**src/rtl/seq_multiplier_32bit_pkg.sv**
```systemverilog
// Shared constants and state encoding for the sequential shift-and-add multiplier.
package seq_multiplier_32bit_pkg;

  // Only 32 is supported: the datapath adder is fixed at 32 bits.
  localparam int unsigned WIDTH     = 32;
  // Iteration counter width; 2**CNT_W must exceed WIDTH.
  localparam int unsigned CNT_W     = 6;
  localparam int unsigned ITER_LAST = WIDTH - 1;

  typedef enum logic [1:0] {
    StIdle = 2'b00,
    StRun  = 2'b01,
    StDone = 2'b10
  } state_e;

endpackage

```
**src/rtl/adder_32bit.sv**
```systemverilog
// Plain 32-bit ripple/carry adder with carry-in and carry-out.
module adder_32bit (
  input  logic [31:0] input1,
  input  logic [31:0] input2,
  input  logic        cin,
  output logic [31:0] sum,
  output logic        cout
);

  assign {cout, sum} = {1'b0, input1} + {1'b0, input2} + {32'b0, cin};

endmodule

```
**src/rtl/mult_ctrl.sv**
```systemverilog
// Sequencer for the multiplier: IDLE/RUN/DONE FSM plus the iteration counter.
module mult_ctrl
  import seq_multiplier_32bit_pkg::*;
(
  input  logic clk,
  input  logic reset,
  input  logic start,
  output logic load,
  output logic shift_en,
  output logic busy,
  output logic done
);

  state_e           state_q, state_d;
  logic [CNT_W-1:0] count_q, count_d;
  logic             last_iter;

  assign last_iter = (count_q == CNT_W'(ITER_LAST));

  always_ff @(posedge clk) begin
    if (reset) begin
      state_q <= StIdle;
      count_q <= '0;
    end else begin
      state_q <= state_d;
      count_q <= count_d;
    end
  end

  always_comb begin
    state_d = state_q;
    unique case (state_q)
      StIdle:  if (start) state_d = StRun;
      StRun:   if (last_iter) state_d = StDone;
      StDone:  state_d = start ? StRun : StIdle;
      default: state_d = StIdle;
    endcase
  end

  always_comb begin
    load     = 1'b0;
    shift_en = 1'b0;
    busy     = 1'b0;
    done     = 1'b0;
    unique case (state_q)
      StIdle:  load = start;
      StRun: begin
        shift_en = 1'b1;
        busy     = 1'b1;
      end
      // Start is also accepted here so back-to-back operations lose no cycle.
      StDone: begin
        done = 1'b1;
        load = start;
      end
      default: ;
    endcase
  end

  always_comb begin
    count_d = count_q;
    if (load) begin
      count_d = '0;
    end else if (shift_en) begin
      count_d = count_q + 1'b1;
    end
  end

endmodule

```
**src/rtl/seq_multiplier_32bit.sv**
```systemverilog
// Unsigned 32x32 sequential multiplier: one shared adder, one iteration per cycle.
module seq_multiplier_32bit
  import seq_multiplier_32bit_pkg::*;
(
  input  logic               clk,
  input  logic               reset,
  input  logic               start,
  input  logic [WIDTH-1:0]   multiplicand,
  input  logic [WIDTH-1:0]   multiplier,
  output logic               busy,
  output logic               done,
  output logic [2*WIDTH-1:0] product
);

  logic [WIDTH-1:0]   mcand_q, mcand_d;
  logic [2*WIDTH-1:0] p_q, p_d;
  logic               load, shift_en;
  logic [WIDTH-1:0]   add_b, add_sum;
  logic               add_cout;

  mult_ctrl u_ctrl (
    .clk      (clk),
    .reset    (reset),
    .start    (start),
    .load     (load),
    .shift_en (shift_en),
    .busy     (busy),
    .done     (done)
  );

  assign add_b = p_q[0] ? mcand_q : '0;

  adder_32bit u_adder (
    .input1 (p_q[2*WIDTH-1:WIDTH]),
    .input2 (add_b),
    .cin    (1'b0),
    .sum    (add_sum),
    .cout   (add_cout)
  );

  // Upper half accumulates partial sums; the multiplier drains out of the lower half.
  always_comb begin
    mcand_d = mcand_q;
    p_d     = p_q;
    if (load) begin
      mcand_d = multiplicand;
      p_d     = {{WIDTH{1'b0}}, multiplier};
    end else if (shift_en) begin
      p_d = {add_cout, add_sum, p_q[WIDTH-1:1]};
    end
  end

  always_ff @(posedge clk) begin
    if (reset) begin
      mcand_q <= '0;
      p_q     <= '0;
    end else begin
      mcand_q <= mcand_d;
      p_q     <= p_d;
    end
  end

  assign product = p_q;

endmodule

```
**config.mk**
```make
export PLATFORM = asap7
export DESIGN_NAME = seq_multiplier_32bit
export DESIGN_NICKNAME = d
export VERILOG_FILES = /design/src/rtl/seq_multiplier_32bit_pkg.sv /design/src/rtl/adder_32bit.sv /design/src/rtl/mult_ctrl.sv /design/src/rtl/seq_multiplier_32bit.sv
export SDC_FILE = /design/constraint.sdc
export NUM_CORES = 1
export LEC_CHECK = 0
export ABC_AREA = 0
export BUFFER_PORTS_ARGS = -buffer_cell BUFx2_ASAP7_75t_R
export CORE_MARGIN = 1.2
export CORE_UTILIZATION = 53
export CORNER = BC
export DETAILED_ROUTE_END_ITERATION = 10
export PLACE_DENSITY = 0.79
export SLEW_MARGIN = 10
export SYNTH_ARGS = -nofsm -noshare
export SYNTH_HDL_FRONTEND = slang
export SYNTH_SLANG_ARGS = --single-unit
```
**constraint.sdc**
```tcl
# times in ps, capacitances in fF
create_clock -name clk -period 330 [get_ports clk]
set_input_delay 16.5 -clock clk [delete_from_list [all_inputs] [get_ports clk]]
set_output_delay 16.5 -clock clk [all_outputs]
set_load 5 [all_outputs]
```
After elaboration in Yosys (flattened, before gate mapping)
Index checks and enable logic that the tools add are counted.
{ "op_classes": {"add_sub_neg": 2, "eq_ne": 5, "muxes": 10, "n_reduce_logical": 5} }
{ "ops": {"columns": ["op", "n"], "rows": [
  ["two-way mux 32 bit", 3],
  ["adder 32 x 32 -> 33 bit", 1],
  ["adder 6 x 1 -> 6 bit (second input constant)", 1],
  ["equality test 6 x 5 -> 1 bit (second input constant)", 1],
  ["one-hot mux 2 bit (3 select lines)", 1],
  ["two-way mux 1 bit", 4],
  ["two-way mux 2 bit", 2],
  ["OR reduction 2 bit", 2],
  ["equality test 2 x 1 -> 1 bit (second input constant)", 1],
  ["equality test 2 bit (second input constant)", 1],
  ["logical NOT 2 bit", 1],
  ["!= test 2 x 1 -> 1 bit (second input constant)", 1],
  ["!= test 2 bit (second input constant)", 1],
  ["AND reduction 2 bit", 1],
  ["nonzero test 2 bit", 1]
]} }
{ "word_totals": {"ff_bits": 104, "in_bits": 67, "elab_cells": 27} }

Longest topological paths before layout
Gate-level depths: netlist (run 1).
{ "logic_depth": {"ltp_word": 4, "ltp_mapped": 15, "depth_no_buf": 10} }

Hierarchy
A second synthesis (run 1) with hierarchy kept.
{ "unflattened": {"cells_unflattened": 877, "hier_area_um2": 103.649} }
{ "modules_own_cells": {"columns": ["mod", "n_inst", "cells_each", "area_each_um2", "seq_area_each_um2"], "rows": [
  ["seq_multiplier_32bit", 1, 525, 63.554, 27.994],
  ["adder_32bit", 1, 310, 34.715, 0.000],
  ["mult_ctrl", 1, 42, 5.380, 2.333]
]} }

Least setup slack after synthesis (run 1)
Ideal clock, no wire load.
{ "synth_path": {"path_type": "flip-flop to flip-flop", "startpoint": "register p_q[0] (netlist: product[0])", "endpoint": "register p_q[47] (netlist: product[47])", "t_arrival_ps": 337.5, "path_slack_ps": -16.8, "stages_incl_launch_ff": 16, "path_cell_list": "DFFHQNx1 > BUFx6f > BUFx6f > BUFx3 > BUFx3 > OR2x2 > FAx1 > INVx1 > OA31x2 > AND4x2 > NOR3x1 > AO22x2 > OA21x2 > BUFx6f > OA21x2 > AO221x1"} }
{ "synth_via": {"elab_chain_cells": 2} }
{ "synth_lines": {"columns": ["element", "line", "source"], "rows": [
  ["start: declaration", "seq_multiplier_32bit.sv:16", "logic [2*WIDTH-1:0] p_q, p_d;"],
  ["start signal: assignment", "seq_multiplier_32bit.sv:59", "p_q <= p_d;"],
  ["two-way mux 32 bit", "seq_multiplier_32bit.sv:31", "assign add_b = p_q[0] ? mcand_q : '0;"],
  ["adder 32 x 32 -> 33 bit", "adder_32bit.sv:10", "assign {cout, sum} = {1'b0, input1} + {1'b0, input2} + {32'b0, cin};"]
]} }
No other way between the ends.
A chain may end at the register's enable or synchronous reset.

Worst setup path after layout (run 1)
{ "layout_path": {"startpoint": "register p_q[0] (netlist: product[0])", "endpoint": "register p_q[56] (netlist: product[56])"} }
The elaborated chain is that of the path after synthesis.

==> results of run 1 <==
[power breakdown]
part	internal, mW	leakage [nW]	switching (mW)
sequential	0.521	16.9	0.0604
clock	0.0961	1.62	0.216
combinational	0.194	69.2	0.201
total	0.811	87.7	0.477
[registers in the layout, summed over array words and instances, names as in the netlist]
name / flops
product: 64
mcand_q: 32
u_ctrl.count_q: 6
u_ctrl.state_q: 2
[worst max-delay path: stages (launching register included)]
cell and delay (ps):
DFFHQNx2_ASAP7_75t_R 52, BUFx6f_ASAP7_75t_R 24, NOR2x1_ASAP7_75t_R 23, XNOR2x2_ASAP7_75t_R 28, AO31x2_ASAP7_75t_R 22, AND4x1_ASAP7_75t_R 33, AND3x1_ASAP7_75t_R 21, AO211x2_ASAP7_75t_R 23
OR3x1_ASAP7_75t_R 13, AND3x1_ASAP7_75t_R 17
[cell families after synthesis]
group                    Yosys count  share of synthesized area, %
AO/OA/AOI/OAI                    312                          32.4
AND/OR/NAND/NOR                  271                          20.6
buffers and inverters            200                          9.74
flip-flops                       104                          25.0
XOR/XNOR                          73                          9.67
adder cells (fa/ha/maj)           23                          2.55
[timing repair]
item	4_1_cts	5_1_grt
hold endpoints to repair	63	0
setup buffers	0	0
hold buffers	122	0
endpoints found under the setup margin	0	0
[path summary, 6_finish.rpt]
check / endpoint / slack, ps / startpoint
worst max register to register: product[56] / 33 / product[0]
worst max-delay path: product[56] / 33 / product[0]
worst min-delay path: product[0] / 3 / multiplier[0]
worst min register to register: product[4] / 40 / product[4]
[final cells by class]
type	count	area, um^2	share of cell area [%]
Multi-Input combinational cell	679	79.2	56.5
Sequential cell	104	30.3	21.7
Timing Repair Buffer	266	19.7	14.1
Inverter	113	4.97	3.55
Tap cell	110	3.21	2.29
Clock inverter	7	1.78	1.27
Clock buffer	9	0.919	0.656
[metal layers]
| layer | wire length (um) | GRT usage, % | vias to the layer above | share of wire (%) |
|---|---|---|---|---|
| M3 | 1290 | 21.4 | 611 | 47 |
| M5 | 67 | 2.04 | 4 | 2.4 |
| M2 | 1070 | 26.0 | 5201 | 39 |
| M7 | 0 | 0 | - | 0 |
| M4 | 299 | 2.55 | 76 | 11 |
| M1 | - | - | 3791 | - |
| M6 | 6 | 0 | 0 | 0.22 |
[through the flow]
| stage | cells | hold slack [ps] |
|---|---|---|
| after floorplan | 983 | 27.6 |
| after global placement | 1150 | 38.3 |
| after detailed placement | 1150 | 38.5 |
| after CTS | 1288 | 0.747 |
| after global routing | 1288 | 1.40 |
| final | 1288 | 2.73 |
[placed cells by master (no fill, tap or decap), types with 3 or more instances in the layout]
master and n:
NAND3x1_ASAP7_75t_R 5, AO22x1_ASAP7_75t_R 4, OA211x2_ASAP7_75t_R 56, AND3x1_ASAP7_75t_R 51, AO211x2_ASAP7_75t_R 3, OAI21x1_ASAP7_75t_R 11
AOI21x1_ASAP7_75t_R 40, NOR3x1_ASAP7_75t_R 4, AND4x1_ASAP7_75t_R 8, XOR2x2_ASAP7_75t_R 28, NOR2x1_ASAP7_75t_R 48, XNOR2x2_ASAP7_75t_R 44
NAND2x1_ASAP7_75t_R 46, OR2x2_ASAP7_75t_R 36, AO22x2_ASAP7_75t_R 4, MAJx2_ASAP7_75t_R 22, BUFx3_ASAP7_75t_R 10, AOI211x1_ASAP7_75t_R 4
DFFHQNx1_ASAP7_75t_R 103, AO221x1_ASAP7_75t_R 40, BUFx4_ASAP7_75t_R 9, OA31x2_ASAP7_75t_R 7, OR3x1_ASAP7_75t_R 19, BUFx2_ASAP7_75t_R 254
OA21x2_ASAP7_75t_R 24, AND2x2_ASAP7_75t_R 42, INVx1_ASAP7_75t_R 111, AO21x1_ASAP7_75t_R 76, AO32x1_ASAP7_75t_R 9, AO31x2_ASAP7_75t_R 21
OAI22x1_ASAP7_75t_R 7
==> impl_metrics.xml, run 1 <==
<?xml version="1.0" encoding="UTF-8"?>
<metrics>
  <group name="place">
    <metric name="place.detailed.hpwl" unit="um">1930</metric>
    <metric name="pre_cts_ws" unit="ps">45.8</metric>
    <metric name="post_dp_cell_area" unit="um^2">128</metric>
    <metric name="numPortBuffers" unit="">132</metric>
    <metric name="gpl.final_weighted_congestion" unit="">0.572</metric>
  </group>
  <group name="sta">
    <metric name="tightest_slew" unit="ps">159</metric>
    <metric name="post-route-period-util" unit="%">90.1</metric>
    <metric name="timing.clock.skew" unit="ps">6.46</metric>
    <metric name="finalHoldViolations" unit="">0</metric>
    <metric name="finalSetupViolations" unit="">0</metric>
    <metric name="maxClockFrequency" unit="MHz">3360</metric>
    <metric name="setup_total_negative_slack" unit="ps">0</metric>
    <metric name="layout_setup_ws" unit="ps">32.6</metric>
    <metric name="slew_headroom" unit="%">50.4</metric>
    <metric name="final.min_clock_period" unit="ps">297</metric>
    <metric name="report.final.slew_viol_count" unit="">0</metric>
    <metric name="grt_setup_unrepaired" unit="">no</metric>
  </group>
  <group name="drt">
    <metric name="drt_first_iter_violations" unit="">257</metric>
    <metric name="drt_pass1_iterations" unit="">4</metric>
    <metric name="routed_wirelength" unit="um">2740</metric>
    <metric name="drc" unit="">0</metric>
    <metric name="drtAntennaViolNets" unit="">0</metric>
    <metric name="via_count" unit="">9683</metric>
    <metric name="via_per_inst" unit="">7.52</metric>
    <metric name="post_drt_wl_per_cell" unit="um">2.13</metric>
  </group>
  <group name="critical_path">
    <metric name="worst_setup_path_end_kind" unit="">flip-flop</metric>
    <metric name="cp.required" unit="ps">374</metric>
    <metric name="r2r_cells" unit="">9</metric>
    <metric name="critical_path.startpoint_type" unit="">flip-flop</metric>
    <metric name="worst-setup-path-type" unit="">reg -&gt; reg</metric>
    <metric name="worst-path-max-fanout" unit="">48</metric>
    <metric name="worst-endpoint-arrival" unit="ps">341</metric>
  </group>
  <group name="die">
    <metric name="die_area" unit="um^2">307</metric>
    <metric name="design.core.area" unit="um^2">224</metric>
    <metric name="rows" unit="">55</metric>
    <metric name="top_level_ports" unit="">133</metric>
    <metric name="chipWidth" unit="um">17.5</metric>
    <metric name="floorplan.initialDensity" unit="%">54.2</metric>
    <metric name="die_h" unit="um">17.5</metric>
  </group>
  <group name="global_route">
    <metric name="grt_usage" unit="%">10.7</metric>
    <metric name="vias_in_the_first_global_route" unit="">9036</metric>
    <metric name="residual_overflow_from_global_routing" unit="">0</metric>
    <metric name="grt_pass1_wl" unit="um">4350</metric>
    <metric name="maximum_number_of_pins_on_one_net_before_global_route_repair" unit="">63</metric>
  </group>
  <group name="logic_synthesis">
    <metric name="yosys_most_used_dff" unit="">DFFHQNx1_ASAP7_75t_R</metric>
    <metric name="ys_warn_count" unit="">1</metric>
    <metric name="synth.cell_area" unit="um^2">121</metric>
    <metric name="ys_async_sr_fraction" unit="%">0</metric>
    <metric name="synth_largest_type_area_fraction" unit="%">25.0</metric>
    <metric name="synth_most_common_cell" unit="">INVx1_ASAP7_75t_R</metric>
    <metric name="netlist.top_cell.by_area" unit="">DFFHQNx1_ASAP7_75t_R</metric>
    <metric name="netlist_top_cells_area" unit="">DFFHQNx1_ASAP7_75t_R (25%), XNOR2x2_ASAP7_75t_R (5.8%), AO21x1_ASAP7_75t_R (5.5%), OA211x2_ASAP7_75t_R (5.4%), AO221x1_ASAP7_75t_R (4.8%)</metric>
    <metric name="synth-seq-cells" unit="">104</metric>
    <metric name="seq_area_frac_synth" unit="%">25.0</metric>
    <metric name="mapped_nets" unit="">1051</metric>
    <metric name="postSynthCellCount" unit="">983</metric>
    <metric name="synthDistinctLibCells" unit="">49</metric>
    <metric name="synth.cells.most_frequent" unit="">INVx1_ASAP7_75t_R (111), DFFHQNx1_ASAP7_75t_R (104), BUFx2_ASAP7_75t_R (77), AO21x1_ASAP7_75t_R (76), OA211x2_ASAP7_75t_R (56)</metric>
    <metric name="syn_avg_cell_area" unit="um^2">0.123</metric>
  </group>
  <group name="outcome">
    <metric name="run_status" unit="">finished clean</metric>
  </group>
  <group name="layout">
    <metric name="nFillCells" unit="">1175</metric>
    <metric name="nNetsFinal" unit="">1241</metric>
    <metric name="fin_util" unit="%">62.6</metric>
    <metric name="num_antenna_cells" unit="">0</metric>
    <metric name="stdcell_area" unit="um^2">140</metric>
    <metric name="drive_gt1_share" unit="%">49.5</metric>
    <metric name="flow.area_growth_from_synthesis" unit="%">15.5</metric>
  </group>
  <group name="flow_run">
    <metric name="drv.max_cap_violation_count" unit="">0</metric>
  </group>
  <group name="cts">
    <metric name="cts_max_level" unit="">3</metric>
    <metric name="numCtsBuffers" unit="">9</metric>
    <metric name="clock_sinks" unit="">104</metric>
    <metric name="clockRootBuffer" unit="">BUFx4_ASAP7_75t_R</metric>
    <metric name="cts_repair_resize_count" unit="">0</metric>
    <metric name="cts_tree" unit="">done</metric>
    <metric name="clock_latency" unit="ps">56</metric>
    <metric name="worst_setup_hold_path_clk_slew" unit="ps">29</metric>
    <metric name="ctsLongestPathBuffers" unit="">2</metric>
  </group>
  <group name="min_path">
    <metric name="hold_path_depth" unit="">5</metric>
    <metric name="worst_hold_path_type" unit="">in -&gt; reg</metric>
  </group>
  <group name="pwr">
    <metric name="power.leakage" unit="nW">87.7</metric>
    <metric name="p_total" unit="mW">1.29</metric>
    <metric name="powerDensity" unit="nW/um^2">9200</metric>
    <metric name="peakVddDrop" unit="V">0.00304</metric>
  </group>
</metrics>
Power figures use the tool's default switching activity.
==> inputs of run 2 (changes only) <==
--- a/config.mk
+++ b/config.mk
@@ -11,7 +11,7 @@
 export CORE_UTILIZATION = 53
 export CORNER = BC
 export DETAILED_ROUTE_END_ITERATION = 10
-export PLACE_DENSITY = 0.79
+export PLACE_DENSITY_LB_ADDON = 0.08
 export SLEW_MARGIN = 10
 export SYNTH_ARGS = -nofsm -noshare
 export SYNTH_HDL_FRONTEND = slang
==> run 2 against run 1 <==
Maximum frequency is 1.1% higher. Flip-flop and latch count stayed put. Via count is 0.51% lower. Sequential share of layout area is 0.070 points higher. Combinational power hardly changed. Cell count is 0.23% lower. Register-to-register slack better by 3 ps. Global-route usage is 0.17 points higher. Total power is 0.56% lower. Critical path type unchanged. Critical endpoint is now product[62]. Largest cell class unchanged. Largest power group unchanged. Highest routed layer is now M5.
==> impl_metrics.xml, run 2 (synthesis gave the netlist of run 1 again) <==
<?xml version="1.0" encoding="UTF-8"?>
<metrics>
  <group name="drt">
    <metric name="post_drt_wl_per_cell" unit="um">2.17</metric>
    <metric name="drc" unit="">0</metric>
    <metric name="routed_wirelength" unit="um">2790</metric>
    <metric name="via_per_inst" unit="">7.50</metric>
    <metric name="detailed_routing_wirelength_on_m2" unit="um">1160</metric>
    <metric name="m3WireLength" unit="um">1290</metric>
    <metric name="via_count" unit="">9634</metric>
    <metric name="dr_wl_m4" unit="um">269</metric>
    <metric name="drt_first_iter_violations" unit="">170</metric>
    <metric name="drt_pass1_iterations" unit="">4</metric>
    <metric name="drtAntennaViolNets" unit="">0</metric>
    <metric name="highest_layer" unit="">M5</metric>
  </group>
  <group name="global_route">
    <metric name="grt_pass1_wl" unit="um">4370</metric>
    <metric name="vias_in_the_first_global_route" unit="">8748</metric>
    <metric name="grt_usage" unit="%">10.9</metric>
    <metric name="maximum_number_of_pins_on_one_net_before_global_route_repair" unit="">71</metric>
    <metric name="residual_overflow_from_global_routing" unit="">0</metric>
  </group>
  <group name="critical_path">
    <metric name="r2r_cells" unit="">9</metric>
    <metric name="cp.required" unit="ps">372</metric>
    <metric name="critical_path.startpoint_type" unit="">flip-flop</metric>
    <metric name="worst-path-max-fanout" unit="">70</metric>
    <metric name="worst-endpoint-arrival" unit="ps">336</metric>
    <metric name="cp_slowest_stage_delay" unit="ps">54</metric>
    <metric name="worstPathCellList" unit="">BUFx24 &gt; NOR2x1 &gt; XNOR2x2 &gt; AO31x2 &gt; AND2x2 &gt; AND3x1 &gt; AND4x1 &gt; AOI211x1 &gt; NOR3x1</metric>
    <metric name="worst_setup_path_end_kind" unit="">flip-flop</metric>
    <metric name="reg2reg_to" unit="">product[62]</metric>
    <metric name="setup.reg_to_reg.worst_slack" unit="ps">36</metric>
    <metric name="cpMaxStageDelayCell" unit="">DFFHQNx2_ASAP7_75t_R</metric>
    <metric name="worst-setup-path-type" unit="">reg -&gt; reg</metric>
    <metric name="crit-reg2reg-launch" unit="">product[0]</metric>
  </group>
  <group name="sta">
    <metric name="report.final.slew_viol_count" unit="">0</metric>
    <metric name="layout_setup_ws" unit="ps">35.9</metric>
    <metric name="final.hold.worst_slack" unit="ps">3.70</metric>
    <metric name="maxClockFrequency" unit="MHz">3400</metric>
    <metric name="finalHoldViolations" unit="">0</metric>
    <metric name="tightest_slew" unit="ps">170</metric>
    <metric name="post-route-period-util" unit="%">89.1</metric>
    <metric name="timing.clock.skew" unit="ps">5.94</metric>
    <metric name="grt_setup_unrepaired" unit="">no</metric>
    <metric name="finalSetupViolations" unit="">0</metric>
    <metric name="slew_headroom" unit="%">46.9</metric>
    <metric name="final.min_clock_period" unit="ps">294</metric>
    <metric name="setup_total_negative_slack" unit="ps">0</metric>
  </group>
  <group name="flow_run">
    <metric name="drv.max_cap_violation_count" unit="">0</metric>
  </group>
  <group name="place">
    <metric name="place_inst" unit="">1147</metric>
    <metric name="place.detailed.hpwl" unit="um">1940</metric>
    <metric name="pre_cts_ws" unit="ps">46.0</metric>
    <metric name="numPortBuffers" unit="">132</metric>
    <metric name="gpl.final_weighted_congestion" unit="">0.602</metric>
    <metric name="post_dp_cell_area" unit="um^2">128</metric>
  </group>
  <group name="layout">
    <metric name="flip_flop_count_of_the_largest_register_after_layout" unit="">64</metric>
    <metric name="nFillCells" unit="">1263</metric>
    <metric name="num_antenna_cells" unit="">0</metric>
    <metric name="flow.area_growth_from_synthesis" unit="%">15.2</metric>
    <metric name="multiInputGateArea" unit="um^2">79.2</metric>
    <metric name="final-seq-area" unit="um^2">30.3</metric>
    <metric name="nNetsFinal" unit="">1238</metric>
    <metric name="stdcell_area" unit="um^2">140</metric>
    <metric name="instances_no_fill" unit="">1285</metric>
    <metric name="drive_gt1_share" unit="%">49.4</metric>
    <metric name="fin_util" unit="%">62.4</metric>
    <metric name="mostFrequentLayoutCell" unit="">BUFx2_ASAP7_75t_R</metric>
    <metric name="final_cell_mix" unit="">BUFx2_ASAP7_75t_R (254), INVx1_ASAP7_75t_R (111), DFFHQNx1_ASAP7_75t_R (103)</metric>
  </group>
  <group name="pwr">
    <metric name="switching_share" unit="%">36.8</metric>
    <metric name="internal_power_component" unit="mW">0.810</metric>
    <metric name="powerDensity" unit="nW/um^2">9180</metric>
    <metric name="clockPowerShare" unit="%">23.6</metric>
    <metric name="power.leakage" unit="nW">87.9</metric>
    <metric name="comb_power_share" unit="%">31.0</metric>
    <metric name="p_total" unit="mW">1.28</metric>
    <metric name="switching_power" unit="mW">0.471</metric>
    <metric name="sequential_power_share" unit="%">45.4</metric>
    <metric name="peakVddDrop" unit="V">0.00388</metric>
  </group>
  <group name="cts">
    <metric name="clock_sinks" unit="">104</metric>
    <metric name="clock_latency" unit="ps">54</metric>
    <metric name="clockRootBuffer" unit="">BUFx4_ASAP7_75t_R</metric>
    <metric name="worst_setup_hold_path_clk_slew" unit="ps">29</metric>
    <metric name="ctsLongestPathBuffers" unit="">2</metric>
    <metric name="cts.repair_timing.setup_buffer_count" unit="">0</metric>
    <metric name="cts_tree" unit="">done</metric>
    <metric name="numCtsBuffers" unit="">9</metric>
    <metric name="cts_repair_resize_count" unit="">0</metric>
    <metric name="cts_max_level" unit="">3</metric>
    <metric name="cts_hold_buf" unit="">122</metric>
  </group>
  <group name="die">
    <metric name="die_h" unit="um">17.5</metric>
    <metric name="die_area" unit="um^2">307</metric>
    <metric name="design.core.area" unit="um^2">224</metric>
    <metric name="chipWidth" unit="um">17.5</metric>
    <metric name="top_level_ports" unit="">133</metric>
    <metric name="rows" unit="">55</metric>
    <metric name="floorplan.initialDensity" unit="%">54.2</metric>
  </group>
  <group name="min_path">
    <metric name="hold_path_depth" unit="">4</metric>
    <metric name="hold_end" unit="">mcand_q[6]</metric>
    <metric name="worst_hold_path_type" unit="">in -&gt; reg</metric>
    <metric name="hp-start" unit="">multiplicand[6]</metric>
  </group>
  <group name="outcome">
    <metric name="run_status" unit="">finished clean</metric>
  </group>
</metrics>
## run 2: power groups by stage
| stage | Combinational [mW] | Sequential, mW | Clock, mW |
|---|---|---|---|
| CTS | 0.396 | 0.582 | 0.306 |
| floorplan | 0.342 | 0.568 | 0 |
| finish | 0.397 | 0.582 | 0.303 |
| global route | 0.413 | 0.586 | 0.319 |
| global placement | 0.363 | 0.600 | 0 |
| detailed placement | 0.363 | 0.600 | 0 |
## run 2: worst max-delay path, delay by kind of cell (launching register included)
family	cells	cell delay [ps]
and+or+nand+nor	5	106
DFF	1	54
AOI/OAI and AO/OA	2	40
xor gates and xnor gates	1	31
buffers and inverters	1	29
## run 2: worst max path at each step
stage | startpoint | end | slack (ps)
floorplan | product[0] | product[47] | 1
global placement | product[0] | product[56] | 47
detailed placement | product[0] | product[61] | 46
CTS | product[0] | product[61] | 47
global route | product[0] | product[62] | 27
finish | product[0] | product[62] | 36
## run 2: per-layer routing
layer	vias to the layer above	global-route usage, %
M4	72	2.53
M7	-	0
M1	3785	-
M2	5240	27.3
M5	0	1.94
M3	537	21.1
M6	0	0
## run 2: cell type report
| type | count | area share, % |
|---|---|---|
| inverter | 113 | 3.56 |
| tap | 110 | 2.30 |
| clock buffer | 9 | 0.658 |
| sequential | 104 | 21.7 |
| timing repair buffer | 263 | 14.1 |
| multi-input combinational | 679 | 56.7 |
| clock inverter | 7 | 0.971 |
